Note: the PDK is modified. The flow below ran on IHP SG13G2 with a modified .lib file, in which the cells' delays, pin capacitances and power were randomly rescaled. The results are therefore not those of the original IHP SG13G2. The other PDK files (.lef, .gds, wire RC) are unchanged.

**src/rtl/seq_shifter_pkg.sv**
```systemverilog
// Shared definitions for the sequential shifter: default width, FSM states and type codes.
// Build option: define SEQ_SHIFTER_ROTATE_EN to enable rotate support in seq_shifter.
package seq_shifter_pkg;

    localparam int SEQ_SHIFTER_WIDTH = 16;

    localparam logic SHIFT_LOGICAL = 1'b1;
    localparam logic SHIFT_ARITH   = 1'b0;

    typedef enum logic [1:0] {
        IDLE  = 2'd0,
        SHIFT = 2'd1,
        DONE  = 2'd2
    } state_t;

endpackage

```
**src/rtl/seq_shifter_shift_step.sv**
```systemverilog
// Combinational single-bit shift of an operand, left or right, logical or arithmetic.
// With SEQ_SHIFTER_ROTATE_EN defined, an extra rotate input recirculates the outgoing bit.
module shift_step
    import seq_shifter_pkg::*;
#(
    parameter int WIDTH = SEQ_SHIFTER_WIDTH
) (
    input  logic [WIDTH-1:0] i_operand,
    input  logic             i_right,
    input  logic             i_type,
`ifdef SEQ_SHIFTER_ROTATE_EN
    input  logic             i_rotate,
`endif
    output logic [WIDTH-1:0] o_result
);

    logic w_fill;

    always_comb begin
        w_fill = 1'b0;
        if (i_right && (i_type == SHIFT_ARITH)) begin
            w_fill = i_operand[WIDTH-1];
        end
`ifdef SEQ_SHIFTER_ROTATE_EN
        if (i_rotate) begin
            w_fill = i_right ? i_operand[0] : i_operand[WIDTH-1];
        end
`endif
        o_result = i_right ? {w_fill, i_operand[WIDTH-1:1]}
                           : {i_operand[WIDTH-2:0], w_fill};
    end

endmodule

```
**src/rtl/seq_shifter.sv**
```systemverilog
// Sequential barrel-free shifter: moves the operand one bit per clock, pulses done on completion.
// Build option: SEQ_SHIFTER_ROTATE_EN adds the shiftRotate input and rotate behaviour.
module seq_shifter
    import seq_shifter_pkg::*;
#(
    parameter int WIDTH = SEQ_SHIFTER_WIDTH
) (
    input  logic             clk,
    input  logic             rst_n,
    input  logic             start,
    input  logic [WIDTH-1:0] src,
    input  logic [WIDTH-1:0] shiftDirection,
    input  logic             shiftType,
`ifdef SEQ_SHIFTER_ROTATE_EN
    input  logic             shiftRotate,
`endif
    output logic             busy,
    output logic             done,
    output logic [WIDTH-1:0] shiftOut
);

    localparam logic [WIDTH-1:0] W_MAX = WIDTH'(WIDTH);

    state_t           r_state;
    logic [WIDTH-1:0] r_work;
    logic [WIDTH-1:0] r_count;
    logic             r_right;
    logic             r_type;
    logic [WIDTH-1:0] r_shift_out;
`ifdef SEQ_SHIFTER_ROTATE_EN
    logic             r_rotate;
`endif

    logic [WIDTH-1:0] w_mag;
    logic [WIDTH-1:0] w_n;
    logic [WIDTH-1:0] w_step;

    // Magnitude of the most negative amount is 2^(WIDTH-1), which still fits unsigned.
    assign w_mag = shiftDirection[WIDTH-1] ? (-shiftDirection) : shiftDirection;

    always_comb begin
        w_n = (w_mag > W_MAX) ? W_MAX : w_mag;
`ifdef SEQ_SHIFTER_ROTATE_EN
        if (shiftRotate) begin
            w_n = w_mag % W_MAX;
        end
`endif
    end

    shift_step #(
        .WIDTH     (WIDTH)
    ) u_shift_step (
        .i_operand (r_work),
        .i_right   (r_right),
        .i_type    (r_type),
`ifdef SEQ_SHIFTER_ROTATE_EN
        .i_rotate  (r_rotate),
`endif
        .o_result  (w_step)
    );

    always_ff @(posedge clk or negedge rst_n) begin
        if (!rst_n) begin
            r_state     <= IDLE;
            r_work      <= '0;
            r_count     <= '0;
            r_right     <= 1'b0;
            r_type      <= 1'b0;
            r_shift_out <= '0;
`ifdef SEQ_SHIFTER_ROTATE_EN
            r_rotate    <= 1'b0;
`endif
        end else begin
            case (r_state)
                IDLE: begin
                    if (start) begin
                        r_work  <= src;
                        r_right <= shiftDirection[WIDTH-1];
                        r_type  <= shiftType;
                        r_count <= w_n;
`ifdef SEQ_SHIFTER_ROTATE_EN
                        r_rotate <= shiftRotate;
`endif
                        if (w_n == '0) begin
                            r_shift_out <= src;
                            r_state     <= DONE;
                        end else begin
                            r_state     <= SHIFT;
                        end
                    end
                end
                SHIFT: begin
                    r_work  <= w_step;
                    r_count <= r_count - WIDTH'(1);
                    // Publish on the final step so done and shiftOut appear together.
                    if (r_count == WIDTH'(1)) begin
                        r_shift_out <= w_step;
                        r_state     <= DONE;
                    end
                end
                DONE: begin
                    r_state <= IDLE;
                end
                default: begin
                    r_state <= IDLE;
                end
            endcase
        end
    end

    assign busy     = (r_state == SHIFT);
    assign done     = (r_state == DONE);
    assign shiftOut = r_shift_out;

endmodule

```
**config.mk**
```make
export PLATFORM = ihp-sg13g2
export DESIGN_NAME = seq_shifter
export DESIGN_NICKNAME = d
export VERILOG_FILES = /design/src/rtl/seq_shifter_pkg.sv /design/src/rtl/seq_shifter_shift_step.sv /design/src/rtl/seq_shifter.sv
export SDC_FILE = /design/constraint.sdc
export NUM_CORES = 1
export LEC_CHECK = 0
export ABC_AREA = 1
export BUFFER_PORTS_ARGS = -buffer_cell sg13g2_buf_2
export CAP_MARGIN = 10
export CELL_PAD_IN_SITES_DETAIL_PLACEMENT = 1
export CELL_PAD_IN_SITES_GLOBAL_PLACEMENT = 1
export CORE_MARGIN = 24
export CORE_UTILIZATION = 25
export DETAILED_ROUTE_END_ITERATION = 6
export GPL_ROUTABILITY_DRIVEN = 0
export LIB_FILES = /design/modified/sg13g2_stdcell_typ_1p20V_25C.lib
export PLACE_DENSITY_LB_ADDON = 0.15
export SETUP_SLACK_MARGIN = 0.3
export SYNTH_ARGS = -nofsm -noshare
export SYNTH_HDL_FRONTEND = slang
export SYNTH_SLANG_ARGS = --single-unit
```
**constraint.sdc**
```tcl
create_clock -name clk -period 1.7 [get_ports clk]
set_input_delay 0.17 -clock clk [delete_from_list [all_inputs] [get_ports clk]]
set_output_delay 0.17 -clock clk [all_outputs]
set_load 0.01 [all_outputs]
```
**ihp-sg13g2_excerpts/config.mk**
```make
# Excerpt of ihp-sg13g2/config.mk
# The design's config.mk overrides what is set with ?=.
export DONT_USE_CELLS += \
sg13g2_lgcp_1 \
sg13g2_sighold \
sg13g2_slgcp_1 \
sg13g2_dfrbp_2
export CORE_MARGIN ?= 17.5
export PLACE_DENSITY ?= 0.65
export MIN_ROUTING_LAYER    ?= Metal2
export MAX_ROUTING_LAYER    ?= Metal5
```
**ihp-sg13g2_excerpts/tech.lef**
```lef
# Excerpt of ihp-sg13g2/lef/sg13g2_tech.lef
LAYER Metal1
  TYPE ROUTING ;
  DIRECTION HORIZONTAL ;
  PITCH 0.42 ;
  WIDTH 0.16 ;
END Metal1
LAYER Metal2
  TYPE ROUTING ;
  DIRECTION VERTICAL ;
  PITCH 0.48 ;
  WIDTH 0.20 ;
END Metal2
LAYER Metal3
  TYPE ROUTING ;
  DIRECTION HORIZONTAL ;
  PITCH 0.42 ;
  WIDTH 0.20 ;
END Metal3
LAYER Metal4
  TYPE ROUTING ;
  DIRECTION VERTICAL ;
  PITCH 0.48 ;
  WIDTH 0.20 ;
END Metal4
LAYER Metal5
  TYPE ROUTING ;
  DIRECTION HORIZONTAL ;
  PITCH 0.42 ;
  WIDTH 0.20 ;
END Metal5
# Excerpt of ihp-sg13g2/lef/sg13g2_stdcell.lef
SITE CoreSite
  CLASS CORE ;
  SIZE 0.48 BY 3.78 ;
END CoreSite
```
**ihp-sg13g2_excerpts/setRC.tcl**
```tcl
# Excerpt of ihp-sg13g2/setRC.tcl
# Resistance in kohm and capacitance in pF, per um of wire. Final timing uses extracted values instead.
set_layer_rc -layer Metal2 -resistance 2.53519E-03 -capacitance 1.69121E-04
set_layer_rc -layer Metal3 -resistance 1.54329E-03 -capacitance 1.82832E-04
set_layer_rc -layer Metal4 -resistance 6.31424E-04 -capacitance 1.66454E-04
set_layer_rc -layer Metal5 -resistance 6.84051E-04 -capacitance 8.57431E-05
set_wire_rc -signal -resistance 2.07259E-03 -capacitance 1.73072E-04
set_wire_rc -clock -resistance 2.48603E-03 -capacitance 1.44812E-04
```
**ihp-sg13g2_excerpts/modified/cells.lib**
```liberty
/* Modified .lib (not the original IHP SG13G2 values) */
/* An excerpt, not the whole library; the values are the modified ones that the flow read. It holds,
   for a selection of cell families, the type with the most total area after synthesis (run 1). Some
   cells of the worst setup path after synthesis (run 1) are included. Some of that path's arcs have
   their delay table, with only the index points near the path's slews and loads. Of an arc's
   conditions, only those that set its delay on the path are kept. The other tables are samples, cut
   to their first index points. Other cells, attributes and tables are omitted. */
/* /design/modified/sg13g2_stdcell_typ_1p20V_25C.lib (modified) */
library (sg13g2_stdcell_typ_1p20V_25C) {
  delay_model : table_lookup;
  capacitive_load_unit (1,pf);
  leakage_power_unit : "1pW";
  time_unit : "1ns";
  voltage_unit : "1V";
  nom_voltage : 1.2;
  power_lut_template (POWER_7x7ds1) {
    variable_1 : input_transition_time;
    variable_2 : total_output_net_capacitance;
  }
  lu_table_template (TIMING_DELAY_7x7ds1) {
    variable_1 : input_net_transition;
    variable_2 : total_output_net_capacitance;
  }
  power_lut_template (passive_POWER_7x1ds1) {
    variable_1 : input_transition_time;
  }
  cell (sg13g2_a21oi_1) {
    area : 9.072;
    cell_leakage_power : 131.649;
    pin (Y) {
      direction : "output";
      function : "!((A1*A2)+B1)";
      max_capacitance : 0.3;
    }
    pin (A1) {
      direction : "input";
      capacitance : 0.00418935;
    }
    pin (A2) {
      direction : "input";
      capacitance : 0.00423879;
    }
    pin (B1) {
      direction : "input";
      capacitance : 0.00400082;
    }
  }
  cell (sg13g2_a22oi_1) {
    area : 10.8486;
    pin (Y) {
      direction : "output";
      function : "!((A1*A2)+(B1*B2))";
      max_capacitance : 0.3;
      timing () {
        related_pin : "B2";
        timing_sense : negative_unate;
        timing_type : combinational;
        when : "(A1 * !A2)";
        cell_rise (TIMING_DELAY_7x7ds1) {
          index_1 ("0.0186, 0.0966, 0.174");
          index_2 ("0.001, 0.0234");
          values ( \
            "0.0371464, 0.137782", \
            "0.0583059, 0.164656", \
            "0.0717441, 0.19028" \
          );
        }
      }
    }
    pin (A1) {
      direction : "input";
      capacitance : 0.00431402;
    }
    pin (A2) {
      direction : "input";
      capacitance : 0.00430301;
    }
    pin (B1) {
      direction : "input";
      capacitance : 0.00422264;
    }
    pin (B2) {
      direction : "input";
      capacitance : 0.00419139;
    }
  }
  cell (sg13g2_and3_1) {
    area : 12.7008;
    cell_leakage_power : 127.596;
    pin (X) {
      direction : "output";
      function : "(A*B*C)";
      max_capacitance : 0.3;
      timing () {
        related_pin : "A";
        timing_sense : positive_unate;
        timing_type : combinational;
        cell_rise (TIMING_DELAY_7x7ds1) {
          index_1 ("0.0186, 0.0966, 0.174");
          index_2 ("0.001, 0.0234, 0.039");
          values ( \
            "0.0800114, 0.147302, 0.186429", \
            "0.108313, 0.176058, 0.215441", \
            "0.128916, 0.198027, 0.23743" \
          );
        }
      }
    }
    pin (A) {
      direction : "input";
      capacitance : 0.00339786;
    }
    pin (B) {
      direction : "input";
      capacitance : 0.00336931;
    }
    pin (C) {
      direction : "input";
      capacitance : 0.00338012;
    }
  }
  cell (sg13g2_buf_1) {
    area : 7.2576;
    cell_leakage_power : 153.341;
    pin (X) {
      direction : "output";
      function : "A";
      max_capacitance : 0.3;
      timing () {
        related_pin : "A";
        timing_sense : positive_unate;
        timing_type : combinational;
        cell_rise (TIMING_DELAY_7x7ds1) {
          index_1 ("0.0186, 0.0966");
          index_2 ("0.001, 0.0234");
          values ( \
            "0.05318, 0.123387", \
            "0.0887825, 0.159674" \
          );
        }
      }
    }
    pin (A) {
      direction : "input";
      capacitance : 0.00269343;
    }
  }
  cell (sg13g2_dfrbpq_1) {
    area : 48.9888;
    cell_leakage_power : 638.145;
    pin (Q) {
      direction : "output";
      function : "IQ";
      max_capacitance : 0.3;
      timing () {
        related_pin : "CLK";
        timing_sense : non_unate;
        timing_type : rising_edge;
        cell_fall (TIMING_DELAY_7x7ds1) {
          index_1 ("0.0186, 0.0966");
          index_2 ("0.001, 0.0234");
          values ( \
            "0.177428, 0.240486", \
            "0.220678, 0.283881" \
          );
        }
      }
    }
    pin (CLK) {
      direction : "input";
      capacitance : 0.00332362;
      internal_power () {
        rise_power (passive_POWER_7x1ds1) {
          index_1 ("0.0186, 0.0966");
          values ( \
            "0.00762229, 0.00735574" \
          );
        }
      }
    }
    pin (D) {
      direction : "input";
      capacitance : 0.00170354;
    }
    pin (RESET_B) {
      direction : "input";
      capacitance : 0.00610399;
    }
    ff (IQ,IQN) {
      clear : "RESET_B'";
      clocked_on : "CLK";
      next_state : "D";
    }
  }
  cell (sg13g2_inv_1) {
    area : 5.4432;
    cell_leakage_power : 84.4243;
    pin (Y) {
      direction : "output";
      function : "!(A)";
      max_capacitance : 0.3;
      timing () {
        related_pin : "A";
        timing_sense : negative_unate;
        timing_type : combinational;
        cell_fall (TIMING_DELAY_7x7ds1) {
          index_1 ("0.0186, 0.0966, 0.174");
          index_2 ("0.001, 0.0234, 0.039");
          values ( \
            "0.0149129, 0.0541111, 0.079956", \
            "0.0297632, 0.0883875, 0.116612", \
            "0.0378051, 0.113921, 0.147129" \
          );
        }
      }
    }
    pin (A) {
      direction : "input";
      capacitance : 0.00372769;
    }
  }
  cell (sg13g2_mux2_1) {
    area : 18.144;
    cell_leakage_power : 448.337;
    pin (X) {
      direction : "output";
      function : "(!S*A0)+(S*A1)";
      max_capacitance : 0.3;
      timing () {
        related_pin : "A0";
        timing_sense : positive_unate;
        timing_type : combinational;
        cell_rise (TIMING_DELAY_7x7ds1) {
          index_1 ("0.0186, 0.0966");
          index_2 ("0.001, 0.0234, 0.039");
          values ( \
            "0.0575442, 0.108982, 0.141314", \
            "0.0834113, 0.135091, 0.167494" \
          );
        }
      }
      internal_power () {
        related_pin : "S";
        rise_power (POWER_7x7ds1) {
          index_1 ("0.0186, 0.0966");
          index_2 ("0.001, 0.0234");
          values ( \
            "0.00762449, 0.00794419", \
            "0.00754776, 0.00785125" \
          );
        }
      }
    }
    pin (A0) {
      direction : "input";
      capacitance : 0.00314202;
    }
    pin (A1) {
      direction : "input";
      capacitance : 0.00325961;
    }
    pin (S) {
      direction : "input";
      capacitance : 0.00570685;
    }
  }
  cell (sg13g2_nand2_1) {
    area : 7.2576;
    cell_leakage_power : 117.806;
    pin (Y) {
      direction : "output";
      function : "!(A*B)";
      max_capacitance : 0.3;
      internal_power () {
        related_pin : "B";
        rise_power (POWER_7x7ds1) {
          index_1 ("0.0186, 0.0966, 0.174");
          index_2 ("0.001, 0.0234, 0.039");
          values ( \
            "0.00168797, 0.00181564, 0.00179428", \
            "0.00155596, 0.00169785, 0.00170234", \
            "0.00165664, 0.00164448, 0.00167659" \
          );
        }
      }
    }
    pin (A) {
      direction : "input";
      capacitance : 0.0041846;
    }
    pin (B) {
      direction : "input";
      capacitance : 0.00431827;
    }
  }
  cell (sg13g2_nand2b_1) {
    area : 9.072;
    pin (Y) {
      direction : "output";
      function : "!(!A_N*B)";
      max_capacitance : 0.3;
      timing () {
        related_pin : "A_N";
        timing_sense : positive_unate;
        timing_type : combinational;
        cell_fall (TIMING_DELAY_7x7ds1) {
          index_1 ("0.0186, 0.0966");
          index_2 ("0.001, 0.0234");
          values ( \
            "0.0426022, 0.107906", \
            "0.0645035, 0.130211" \
          );
        }
      }
    }
    pin (A_N) {
      direction : "input";
      capacitance : 0.00325116;
    }
    pin (B) {
      direction : "input";
      capacitance : 0.00438679;
    }
  }
  cell (sg13g2_nor2_1) {
    area : 7.2576;
    cell_leakage_power : 100.337;
    pin (Y) {
      direction : "output";
      function : "!(A+B)";
      max_capacitance : 0.3;
      timing () {
        related_pin : "B";
        timing_sense : negative_unate;
        timing_type : combinational;
        cell_rise (TIMING_DELAY_7x7ds1) {
          index_1 ("0.0186, 0.0966");
          index_2 ("0.001, 0.0234");
          values ( \
            "0.0304816, 0.14438", \
            "0.0501537, 0.174742" \
          );
        }
      }
    }
    pin (A) {
      direction : "input";
      capacitance : 0.00383126;
    }
    pin (B) {
      direction : "input";
      capacitance : 0.00367802;
    }
  }
  cell (sg13g2_o21ai_1) {
    area : 9.072;
    cell_leakage_power : 203.89;
    pin (Y) {
      direction : "output";
      function : "!((A1+A2)*B1)";
      max_capacitance : 0.3;
      timing () {
        related_pin : "A1";
        timing_sense : negative_unate;
        timing_type : combinational;
        cell_rise (TIMING_DELAY_7x7ds1) {
          index_1 ("0.0186, 0.0966, 0.174");
          index_2 ("0.001, 0.0234, 0.039");
          values ( \
            "0.0601573, 0.201264, 0.297886", \
            "0.0858135, 0.230429, 0.327305", \
            "0.102496, 0.255389, 0.352619" \
          );
        }
      }
    }
    pin (A1) {
      direction : "input";
      capacitance : 0.00465274;
    }
    pin (A2) {
      direction : "input";
      capacitance : 0.00461003;
    }
    pin (B1) {
      direction : "input";
      capacitance : 0.00442929;
    }
  }
  cell (sg13g2_or2_1) {
    area : 9.072;
    cell_leakage_power : 211.407;
    pin (X) {
      direction : "output";
      function : "(A+B)";
      max_capacitance : 0.3;
      timing () {
        related_pin : "A";
        timing_sense : positive_unate;
        timing_type : combinational;
        cell_rise (TIMING_DELAY_7x7ds1) {
          index_1 ("0.0186, 0.0966, 0.174");
          index_2 ("0.001, 0.0234, 0.039");
          values ( \
            "0.0394567, 0.0856387, 0.116042", \
            "0.0654713, 0.11202, 0.14246", \
            "0.0822479, 0.129405, 0.159816" \
          );
        }
      }
    }
    pin (A) {
      direction : "input";
      capacitance : 0.00274031;
    }
    pin (B) {
      direction : "input";
      capacitance : 0.0025498;
    }
  }
  cell (sg13g2_xnor2_1) {
    area : 14.5152;
    cell_leakage_power : 173.343;
    pin (Y) {
      direction : "output";
      function : "!(A^B)";
      max_capacitance : 0.3;
      timing () {
        related_pin : "A";
        timing_sense : non_unate;
        timing_type : combinational;
        cell_rise (TIMING_DELAY_7x7ds1) {
          index_1 ("0.0186, 0.0966");
          index_2 ("0.001, 0.0234");
          values ( \
            "0.0505884, 0.173366", \
            "0.0762022, 0.203282" \
          );
        }
      }
    }
    pin (A) {
      direction : "input";
      capacitance : 0.00657749;
    }
    pin (B) {
      direction : "input";
      capacitance : 0.00595332;
    }
  }
}
```
(results with the modified .lib)
Cells and area after synthesis (run 1), for the excerpt's cell types.
Instances and area: dfrbpq_1 (count 52, area 2547.4 um^2); nand2_1 (count 73, area 529.8 um^2); mux2_1 (count 17, area 308.4 um^2); inv_1 (count 44, area 239.5 um^2); a21oi_1 (count 22, area 199.6 um^2); a22oi_1 (count 16, area 173.6 um^2); o21ai_1 (count 15, area 136.1 um^2); nor2_1 (count 15, area 108.9 um^2); buf_1 (count 11, area 79.8 um^2); nand2b_1 (count 7, area 63.5 um^2); xnor2_1 (count 4, area 58.1 um^2); and3_1 (count 2, area 25.4 um^2); or2_1 (count 1, area 9.1 um^2); other types (17) (count 77, area 827.4 um^2); all cells (count 356, area 5306.5 um^2).

Worst setup path after synthesis (run 1), arc by arc. OpenSTA, ideal clock, no wires.

Path kind: reg2reg. Launch clock arrival: 0.0000 ns.

Arc by arc: dfrbpq_1 (pins CLK->Q, transitions rise->fall, input transition 0.0000 ns, load capacitance 0.0116 pF, cell delay 0.1969 ns); inv_1 (pins A->Y, transitions fall->rise, input transition 0.0516 ns, load capacitance 0.0090 pF, cell delay 0.0414 ns); nand2_1 (pins A->Y, transitions rise->fall, input transition 0.0376 ns, load capacitance 0.0119 pF, cell delay 0.0570 ns); nor2_1 (pins B->Y, transitions fall->rise, input transition 0.0548 ns, load capacitance 0.0120 pF, cell delay 0.0982 ns); nand2_2 (pins A->Y, transitions rise->fall, input transition 0.1035 ns, load capacitance 0.0190 pF, cell delay 0.0668 ns); nor3_1 (pins C->Y, transitions fall->rise, input transition 0.0543 ns, load capacitance 0.0038 pF, cell delay 0.0789 ns); inv_1 (pins A->Y, transitions rise->fall, input transition 0.0791 ns, load capacitance 0.0119 pF, cell delay 0.0527 ns); nor2_1 (pins B->Y, transitions fall->rise, input transition 0.0396 ns, load capacitance 0.0132 pF, cell delay 0.0995 ns); inv_1 (pins A->Y, transitions rise->fall, input transition 0.1099 ns, load capacitance 0.0110 pF, cell delay 0.0585 ns); nor3_2 (pins C->Y, transitions fall->rise, input transition 0.0420 ns, load capacitance 0.0127 pF, cell delay 0.0918 ns); nand2b_1 (pins B->Y, transitions rise->fall, input transition 0.1016 ns, load capacitance 0.0117 pF, cell delay 0.0772 ns); nor2_1 (pins B->Y, transitions fall->rise, input transition 0.0588 ns, load capacitance 0.0132 pF, cell delay 0.1055 ns); nand2b_1 (pins B->Y, transitions rise->fall, input transition 0.1115 ns, load capacitance 0.0116 pF, cell delay 0.0790 ns); nand2b_1 (pins A_N->Y, transitions fall->fall, input transition 0.0596 ns, load capacitance 0.0084 pF, cell delay 0.0758 ns); a22oi_1 (pins B2->Y, transitions fall->rise, input transition 0.0434 ns, load capacitance 0.0017 pF, cell delay 0.0470 ns).

Data arrival time: 1.2263 ns. Data required time: 1.5585 ns. Setup slack: 0.3322 ns.

(results with the modified .lib)
==> flow_metrics.env, run 1 <==
export IMPL_status="completed"
export IMPL_cp_num_buf_inv=3
export IMPL_slew_headroom_pct=88.4
export IMPL_post_dp_hpwl_um=9730
export IMPL_synth_distinct_cells=30
export IMPL_wl_per_cell_um=26.5
export IMPL_start_util_pct=26.1
export IMPL_diodes=0
export IMPL_synth_top_area_share_pct=48.0
export IMPL_dieWidth_um=194
export IMPL_switching_share_pct=42.9
export IMPL_hold_violations=0
export IMPL_max_stage_delay_ns=0.13
export IMPL_dr_pass1_iters=4
export IMPL_cpMaxStageDelayCell="buf_8"
export IMPL_totalWireLength_um=12300
export IMPL_p_int_uw=2710
export IMPL_crit_type="in -> reg"
export IMPL_nWellTaps=0
export IMPL_syn_cell_area_um2=5310
export IMPL_r2r_end="r_count[15]"
export IMPL_seqPwrFrac_pct=42.8
export IMPL_synth_area_leaders="dfrbpq_1 (48%), nand2_1 (10%), nand3_1 (6.0%), mux2_1 (5.8%), inv_1 (4.5%)"
export IMPL_grt_pass1_vias=2939
export IMPL_fp_coreArea_um2=20300
export IMPL_max_slew_worst_pin_slew_ns=0.292
export IMPL_endpoint_kind="flop"
export IMPL_final_setup_tns_ns=0
export IMPL_grt_antenna_before_repair=0
export IMPL_routed_wl_metal4_um=71
export IMPL_cts_tree="built"
export IMPL_wl_metal2_um=6640
export IMPL_hold_depth=3
export IMPL_required_ns=1.77
export IMPL_yosysMostFrequentCell="nand2_1"
export IMPL_fin_skew_ns=0.00250
export IMPL_hold_path_endpoint="r_count[0]"
export IMPL_pin_count=54
export IMPL_vias_per_cell=5.76
export IMPL_rr_worst_depth=14
export IMPL_hp_class="in -> reg"
export IMPL_setup_viol=0
export IMPL_synth_seq_cells=52
export IMPL_fp_row_count=37
export IMPL_fin_crit_sh_pct=76.8
export IMPL_grtUsageTotal_pct=4.47
export IMPL_drv_fanout=0
export IMPL_drv_slew=0
export IMPL_yosys_warnings=1
export IMPL_cp_start_kind="primary input"
export IMPL_cts_sinks=52
export IMPL_port_buffers=53
export IMPL_vias=2662
export IMPL_synth_nets=392
export IMPL_highest_layer="Metal4"
export IMPL_p_per_area_nw_per_um2=742
export IMPL_regToRegSetupSlack_ns=0.40
export IMPL_peakVddDrop_uv=9550
export IMPL_critPathTopFamily="simple AND/OR/NAND/NOR gates"
export IMPL_yosysSeqAreaShare_pct=48.0
export IMPL_holdWs_ns=0.145
export IMPL_power_frac_comb_pct=43.9
export IMPL_drt_initial_drc_count=73
export IMPL_nNetsFinal=496
export IMPL_pwr_share_clk_pct=13.3
export IMPL_drc=0
export IMPL_grt_start_max_net_pins=9
export IMPL_synthToLayoutAreaGrowth_pct=20.6
export IMPL_numCtsBuffers=9
export IMPL_worstReg2RegStart="r_count[0]"
export IMPL_ant_nets=0
export IMPL_fmax_ghz=0.766
export IMPL_clk_pin_slew_worst_paths_ns=0.04
export IMPL_ys_top_cells_by_count="nand2_1 (73), dfrbpq_1 (52), inv_1 (44)"
export IMPL_worst_ep_arrival_time_ns=1.38
export IMPL_crit_top_cell="nand2_1"
export IMPL_drive_above_1_share_pct=23.6
export IMPL_p_sw_uw=2040
export IMPL_worstPathMaxFanout=6
export IMPL_synth_top_cell_by_area="dfrbpq_1"
export IMPL_synthCells=356
export IMPL_cts_root_buf="buf_8"
export IMPL_dieHeight_um=194
export IMPL_gr_total_overflow=0
export IMPL_die_area_um2=37500
export IMPL_path_cells="buf_2 -> nor2_2 -> buf_1 -> nand4_1 -> nand2_1 -> nand2_1 -> nand2_1 -> nand3_1 -> nor2_1 -> nand4_1 -> nor2_2 -> nand2_1 -> nand2_2 -> nand2_2 -> buf_8 -> nand2_2 -> nand2_1"
export IMPL_route_metal3_wl_um=5560
export IMPL_grt_pass1_wl_um=19100
export IMPL_synth_avg_cell_area_um2=14.9
export IMPL_postLayoutCoreUtil_pct=31.5
export IMPL_p_leak_uw=0.776
export IMPL_htreeDepth=3
export IMPL_hold_path_startpoint="shiftDirection[0]"
export IMPL_rsz0062_at_grt="true"
export IMPL_cts_max_path_buffers=2
export IMPL_ctsHoldBuffers=0
export IMPL_ys_flop_type="dfrbpq_1"
export IMPL_layout_min_cycle_time_ns=1.31
export IMPL_worstSkewPairLatency_ns=0.20
export IMPL_maxCapViolations=0
[worst max-delay path by stage]
| stage | startpoint | cells past startpoint | slack (ns) | endpoint |
|---|---|---|---|---|
| after floorplan | r_count[1] | 14 | 0.33 | r_count[15] |
| after global placement | shiftDirection[0] | 16 | 0.10 | shiftOut[0] |
| after detailed placement | shiftDirection[0] | 16 | 0.06 | shiftOut[2] |
| after CTS | r_count[0] | 14 | 0.30 | r_count[15] |
| after global routing | shiftDirection[1] | 17 | 0.27 | shiftOut[0] |
| final | shiftDirection[1] | 17 | 0.39 | shiftOut[0] |
[cell usage in the layout, fill, tap and decap left out, drive strengths merged]
cell type  netlist  layout
buf             14     116
xnor2            4       4
nand2           85      85
inv             45      49
nor3             4       4
a21oi           23      23
a22oi           16      16
nand3           35      35
o21ai           15      15
a21o             5       5
or2              1       1
nor4             5       5
and2             1       1
nand2b           8       8
and3             2       2
nand4            3       3
nand3b           2       2
nor2b            1       1
nor2            18      18
mux2            17      17
dfrbpq          52      52
[layer usage]
layer	vias up	GRT usage (%)
Metal1	1436	-
Metal2	1205	10.9
Metal3	21	7.40
Metal4	0	0
Metal5	-	0
[area by class of cell]
class | instances | area [um2]
Inverter | 45 | 249
Clock inverter | 4 | 21.8
Timing Repair Buffer | 107 | 960
Multi-Input combinational cell | 245 | 2400
Fill cell | 1501 | 13900
Sequential cell | 52 | 2550
Clock buffer | 9 | 212
[kinds of logic after synthesis]
family,Yosys count,synth area share [%]
and+or+nand+nor,165,26.6
AOI/OAI and AO/OA,59,11.1
buffers and inverters,59,7.45
DFF,52,48.0
muxes,17,5.81
xor gates and xnor gates,4,1.09
[state kept, by name, summed over array words and instances (netlist names)]
name      cells
r_right       1
r_type        1
r_state       2
r_work       16
r_count      16
shiftOut     16
[tightest hold or removal path, delay by kind of cell]
| family | cells | cell delay [ns] |
|---|---|---|
| buf+inv | 1 | 0.07 |
| compound gates | 1 | 0.04 |
| simple gates | 1 | 0.03 |
[metrics by stage]
stage	cell area (um2)	worst slack (ns)	power, uW	std cells
after floorplan	5310	0.332	3400	356
after global placement	5920	0.101	4040	428
after detailed placement	5920	0.0616	4050	428
after CTS	6200	0.297	4730	446
after global routing	6400	0.270	5140	462
final	6400	0.394	4750	462
[power by group through the flow]
| stage | registers [uW] | clock network (uW) | logic, uW |
|---|---|---|---|
| after floorplan | 1990 | 0 | 1410 |
| after global placement | 2040 | 0 | 2000 |
| after detailed placement | 2040 | 0 | 2010 |
| after CTS | 2040 | 651 | 2050 |
| after global routing | 2090 | 700 | 2350 |
| final | 2030 | 630 | 2090 |
[repair_timing]
action / in CTS / in global routing
endpoints found under the hold margin: 0 / 0
pin swaps: 4 / 9
endpoints found under the setup margin: 17 / 25
gates cloned: 0 / 0
gates resized for setup: 6 / 19
setup buffers: 5 / 16
Power figures use the tool's default switching activity.
==> inputs of run 2 (changes only) <==
==> constraint.sdc (replaced) <==
create_clock -name clk -period 1.3 [get_ports clk]
set_input_delay 0.13 -clock clk [delete_from_list [all_inputs] [get_ports clk]]
set_output_delay 0.13 -clock clk [all_outputs]
set_load 0.01 [all_outputs]
(results with the modified .lib)
==> flow_metrics.env, run 2 (same netlist as run 1, synthesis figures left out) <==
export IMPL_switching_share_pct=42.2
export IMPL_nNetsFinal=571
export IMPL_worstPathMaxFanout=3
export IMPL_totalWireLength_um=13400
export IMPL_drt_initial_drc_count=82
export IMPL_cp_depth=16
export IMPL_cp_num_buf_inv=5
export IMPL_worstReg2RegStart="r_count[1]"
export IMPL_fin_crit_sh_pct=94.0
export IMPL_worstSkewPairLatency_ns=0.20
export IMPL_htreeDepth=3
export IMPL_holdWs_ns=0.101
export IMPL_ant_nets=0
export IMPL_p_leak_uw=0.738
export IMPL_crit_type="in -> reg"
export IMPL_dr_pass1_iters=4
export IMPL_path_cells="buf_16 -> nor2_2 -> nand3_1 -> nor2b_2 -> nand3_1 -> nand2_1 -> nand2_1 -> nand2_1 -> nand3_1 -> buf_1 -> buf_1 -> buf_1 -> buf_2 -> nor4_2 -> a21oi_1 -> a21o_1"
export IMPL_pin_count=54
export IMPL_dieWidth_um=194
export IMPL_cts_root_buf="buf_8"
export IMPL_max_slew_worst_pin_slew_ns=0.295
export IMPL_start_util_pct=26.1
export IMPL_drive_above_1_share_pct=29.4
export IMPL_numCtsBuffers=9
export IMPL_peakVddDrop_uv=27400
export IMPL_clk_pin_slew_worst_paths_ns=0.04
export IMPL_cpMaxStageDelayCell="nand3_1"
export IMPL_fp_row_count=37
export IMPL_mostFrequentLayoutCell="buf_1"
export IMPL_dieHeight_um=194
export IMPL_grt_pass1_vias=3145
export IMPL_fin_area_um2=7460
export IMPL_port_buffers=53
export IMPL_p_int_uw=4030
export IMPL_die_area_um2=37500
export IMPL_wl_per_cell_um=24.9
export IMPL_drv_fanout=0
export IMPL_synthToLayoutAreaGrowth_pct=40.6
export IMPL_nWellTaps=0
export IMPL_cp_start_kind="primary input"
export IMPL_drv_slew=0
export IMPL_fp_coreArea_um2=20300
export IMPL_postLayoutCoreUtil_pct=36.7
export IMPL_grtUsageTotal_pct=4.73
export IMPL_required_ns=1.38
export IMPL_rr_worst_depth=15
export IMPL_setup_viol=0
export IMPL_vias=2877
export IMPL_vias_per_cell=5.36
export IMPL_max_stage_delay_ns=0.12
export IMPL_endpoint_kind="flop"
export IMPL_maxCapViolations=0
export IMPL_postPlaceCellArea_um2=6270
export IMPL_p_sw_uw=2940
export IMPL_p_per_area_nw_per_um2=935
export IMPL_post_dp_hpwl_um=9900
export IMPL_rsz0062_at_grt="true"
export IMPL_layout_min_cycle_time_ns=1.22
export IMPL_final_setup_tns_ns=0
export IMPL_regToRegSetupSlack_ns=0.08
export IMPL_startpoint="shiftDirection[1]"
export IMPL_pwr_share_clk_pct=11.8
export IMPL_fin_skew_ns=0.00387
export IMPL_gr_total_overflow=0
export IMPL_critPathTopFamily="simple AND/OR/NAND/NOR gates"
export IMPL_worst_ep_arrival_time_ns=1.30
export IMPL_slew_headroom_pct=88.3
export IMPL_drc=0
export IMPL_grt_pass1_wl_um=20100
export IMPL_hp_class="in -> reg"
export IMPL_grt_antenna_before_repair=0
export IMPL_layout_common_cells="buf_1 (89), buf_2 (71), nand2_1 (64)"
export IMPL_hold_violations=0
export IMPL_r2r_end="r_count[8]"
export IMPL_cts_sinks=52
export IMPL_fmax_ghz=0.818
export IMPL_cts_tree="built"
export IMPL_cp_endpoint="r_count[4]"
export IMPL_diodes=0
export IMPL_status="completed"
export IMPL_cts_max_path_buffers=2
export IMPL_grt_start_max_net_pins=9
export IMPL_power_frac_comb_pct=50.1
export IMPL_seqPwrFrac_pct=38.1
-- run 2: changes by cell type in the layout (fill, tap and decap cells not counted), sizes merged --
cell,change
buf,+75
-- run 2: repair_timing --
item	4_1_cts	5_1_grt
gates cloned	0	0
pin swaps	19	14
endpoints found under the setup margin	50	51
gates resized for setup	52	33
setup buffers	36	27
hold buffers	0	0
-- run 2: worst min-delay path by stage --
stage                  end  cells after the start               from
2_1_floorplan   r_count[0]                      2  shiftDirection[0]
3_3_place_gp   shiftOut[8]                      2        shiftOut[8]
3_5_place_dp   shiftOut[8]                      2        shiftOut[8]
4_1_cts             r_type                      2          shiftType
5_1_grt             r_type                      2          shiftType
6_report            r_type                      2          shiftType
-- run 2: power groups by stage --
stage	Combinational [uW]	Sequential [uW]	Clock (uW)
global route	3870	2740	909
global placement	2780	2640	0
floorplan	1860	2610	0
CTS	3130	2660	856
detailed placement	2810	2650	0
finish	3490	2660	824
-- run 2: cell type report --
class                   instances  area, um2
clock inverters                 4       21.8
clock buffers                   9        212
fillers                      1500      12900
inverters                      45        272
flip-flops and latches         52       2560
multi-input cells             245       2470
repair buffers                182       1930
-- run 2: per-layer routing --
metal | wire length [um] | vias to the layer above | track usage [%]
Metal1 | - | 1592 | -
Metal2 | 7640 | 1258 | 11.9
Metal3 | 5660 | 27 | 7.47
Metal4 | 99 | 0 | 0
Metal5 | 0 | - | 0
-- run 2: metrics by stage --
step | power, uW | cells | setup slack (ns)
final | 6980 | 537 | 0.0775
after floorplan | 4480 | 356 | -0.0233
after CTS | 6650 | 510 | 0.0884
after global routing | 7520 | 537 | -0.0438
after detailed placement | 5460 | 461 | -0.181
after global placement | 5430 | 461 | -0.144
==> inputs of run 3 (changes only) <==
--- a/config.mk
+++ b/config.mk
@@ -11,12 +11,13 @@
 export CELL_PAD_IN_SITES_DETAIL_PLACEMENT = 1
 export CELL_PAD_IN_SITES_GLOBAL_PLACEMENT = 1
 export CORE_MARGIN = 24
-export CORE_UTILIZATION = 25
+export CORE_UTILIZATION = 44
+export CTS_CLUSTER_SIZE = 4
 export DETAILED_ROUTE_END_ITERATION = 6
 export GPL_ROUTABILITY_DRIVEN = 0
 export LIB_FILES = /design/modified/sg13g2_stdcell_typ_1p20V_25C.lib
 export PLACE_DENSITY_LB_ADDON = 0.15
-export SETUP_SLACK_MARGIN = 0.3
+export SETUP_SLACK_MARGIN = 0.02
 export SYNTH_ARGS = -nofsm -noshare
 export SYNTH_HDL_FRONTEND = slang
 export SYNTH_SLANG_ARGS = --single-unit
(results with the modified .lib)
==> flow_metrics.env, run 3 (same netlist as run 1, synthesis figures left out) <==
export IMPL_drt_initial_drc_count=123
export IMPL_grtUsageTotal_pct=6.45
export IMPL_seqPwrFrac_pct=43.7
export IMPL_cts_root_buf="buf_4"
export IMPL_grtUsagemetal2_pct=16.9
export IMPL_cts_sinks=52
export IMPL_layout_common_cells="nand2_1 (72), buf_1 (68), buf_2 (63)"
export IMPL_start_util_pct=45.8
export IMPL_max_stage_delay_ns=0.24
export IMPL_setup_viol=0
export IMPL_nWellTaps=0
export IMPL_drive_above_1_share_pct=23.2
export IMPL_crit_type="reg -> reg"
export IMPL_cpMaxStageDelayCell="dfrbpq_2"
export IMPL_dieWidth_um=158
export IMPL_ant_nets=0
export IMPL_critPathTopFamily="simple AND/OR/NAND/NOR gates"
export IMPL_maxCapViolations=0
export IMPL_grt_antenna_before_repair=0
export IMPL_worstSkewPairLatency_ns=0.27
export IMPL_vias=2750
export IMPL_layout_min_cycle_time_ns=1.29
export IMPL_dieHeight_um=158
export IMPL_drc=0
export IMPL_p_sw_uw=2630
export IMPL_hold_violations=0
export IMPL_switching_share_pct=43.3
export IMPL_hold_path_startpoint="shiftType"
export IMPL_wl_per_cell_um=23.7
export IMPL_startpoint="r_count[1]"
export IMPL_fp_row_count=28
export IMPL_mostFrequentLayoutCell="nand2_1"
export IMPL_die_area_um2=24900
export IMPL_cts_max_path_buffers=2
export IMPL_use_metal3_pct=9.70
export IMPL_cp_num_buf_inv=3
export IMPL_slew_headroom_pct=88.0
export IMPL_status="completed"
export IMPL_required_ns=1.43
export IMPL_peakVddDrop_uv=8580
export IMPL_port_buffers=53
export IMPL_endpoint_kind="flop"
export IMPL_fin_skew_ns=0.00867
export IMPL_gr_total_overflow=0
export IMPL_synthToLayoutAreaGrowth_pct=24.8
export IMPL_holdWs_ns=0.0489
export IMPL_grt_start_max_net_pins=9
export IMPL_numCtsBuffers=9
export IMPL_layout_cells_non_filler=496
export IMPL_worst_ep_arrival_time_ns=1.42
export IMPL_p_leak_uw=0.290
export IMPL_totalWireLength_um=11700
export IMPL_ctsHoldBuffers=0
export IMPL_clk_pin_slew_worst_paths_ns=0.06
export IMPL_worstPathMaxFanout=3
export IMPL_path_cells="inv_2 -> nand2_2 -> nor2_2 -> nand2_2 -> nor3_2 -> inv_2 -> nor2_2 -> inv_2 -> nor3_2 -> nand2b_1 -> nor2_2 -> nand2b_1 -> nand2b_2 -> a22oi_1"
export IMPL_grt_pass1_vias=2959
export IMPL_vias_per_cell=5.54
export IMPL_htreeDepth=3
export IMPL_pwr_share_clk_pct=9.3
export IMPL_use_metal4_pct=0
export IMPL_post_dp_hpwl_um=9380
export IMPL_cp_start_kind="flop"
export IMPL_placedCellCount=468
export IMPL_grt_pass1_wl_um=18300
export IMPL_drv_fanout=0
export IMPL_rsz0062_at_grt="true"
export IMPL_power_frac_comb_pct=47.0
export IMPL_fin_crit_sh_pct=99.4
export IMPL_nNetsFinal=530
export IMPL_fmax_ghz=0.774
export IMPL_p_per_area_nw_per_um2=915
export IMPL_fp_coreArea_um2=11600
export IMPL_diodes=0
export IMPL_p_int_uw=3440
export IMPL_dr_pass1_iters=4
export IMPL_drv_slew=0
export IMPL_max_slew_worst_pin_slew_ns=0.302
export IMPL_hp_class="in -> reg"
export IMPL_worstReg2RegStart="r_count[1]"
export IMPL_cts_tree="built"
export IMPL_busiest_layer="Metal2"
export IMPL_pin_count=54
-- run 3: power groups by stage --
stage	Clock (uW)	Sequential, uW	Combinational (uW)
finish	566	2650	2850
global route	654	2720	3180
global placement	0	2640	2640
detailed placement	0	2670	2730
floorplan	0	2610	1850
CTS	587	2640	2760
-- run 3: routing by layer --
| layer | share of wire (%) | wire, um | vias to the layer above |
|---|---|---|---|
| Metal5 | 0 | 0 | - |
| Metal2 | 58 | 6800 | 1212 |
| Metal3 | 41 | 4800 | 37 |
| Metal4 | 1.1 | 132 | 0 |
| Metal1 | - | - | 1501 |
-- run 3: final timing paths --
check / end / cells after the start / slack [ns]
setup reg to reg: r_count[15] / 14 / 0.007
setup / recovery: r_count[15] / 14 / 0.007
hold reg to reg: shiftOut[9] / 2 / 0.31
min in group asynchronous: r_count[5] / 1 / 0.11
hold / removal: r_type / 2 / 0.05
max in group asynchronous: shiftOut[6] / 3 / 0.70
-- run 3: metrics by stage --
stage          power [uW]  util (%)  setup TNS [ns]  worst slack, ns  cell area, um2
3_3_place_gp         5280      54.4           -1.49          -0.0930            6300
6_report             6060      57.2               0          0.00737            6620
5_1_grt              6540      57.2          -0.251          -0.0881            6620
4_1_cts              5990      55.7               0           0.0186            6450
2_1_floorplan        4460         -          -0.218          -0.0242            5320
3_5_place_dp         5400      54.4           -2.70           -0.179            6300
-- run 3: repair_timing --
action,CTS,global route
setup endpoints to repair,2,31
gates resized for setup,2,17
setup buffers,0,15
pin swaps,0,9
-- run 3: area by class of cell --
class                      count  area, um2
clock inverter                 4       21.8
clock buffer                   9        131
inverter                      45        256
fill                         841       4960
multi-input combinational    245       2410
sequential                    52       2550
timing repair buffer         141       1260
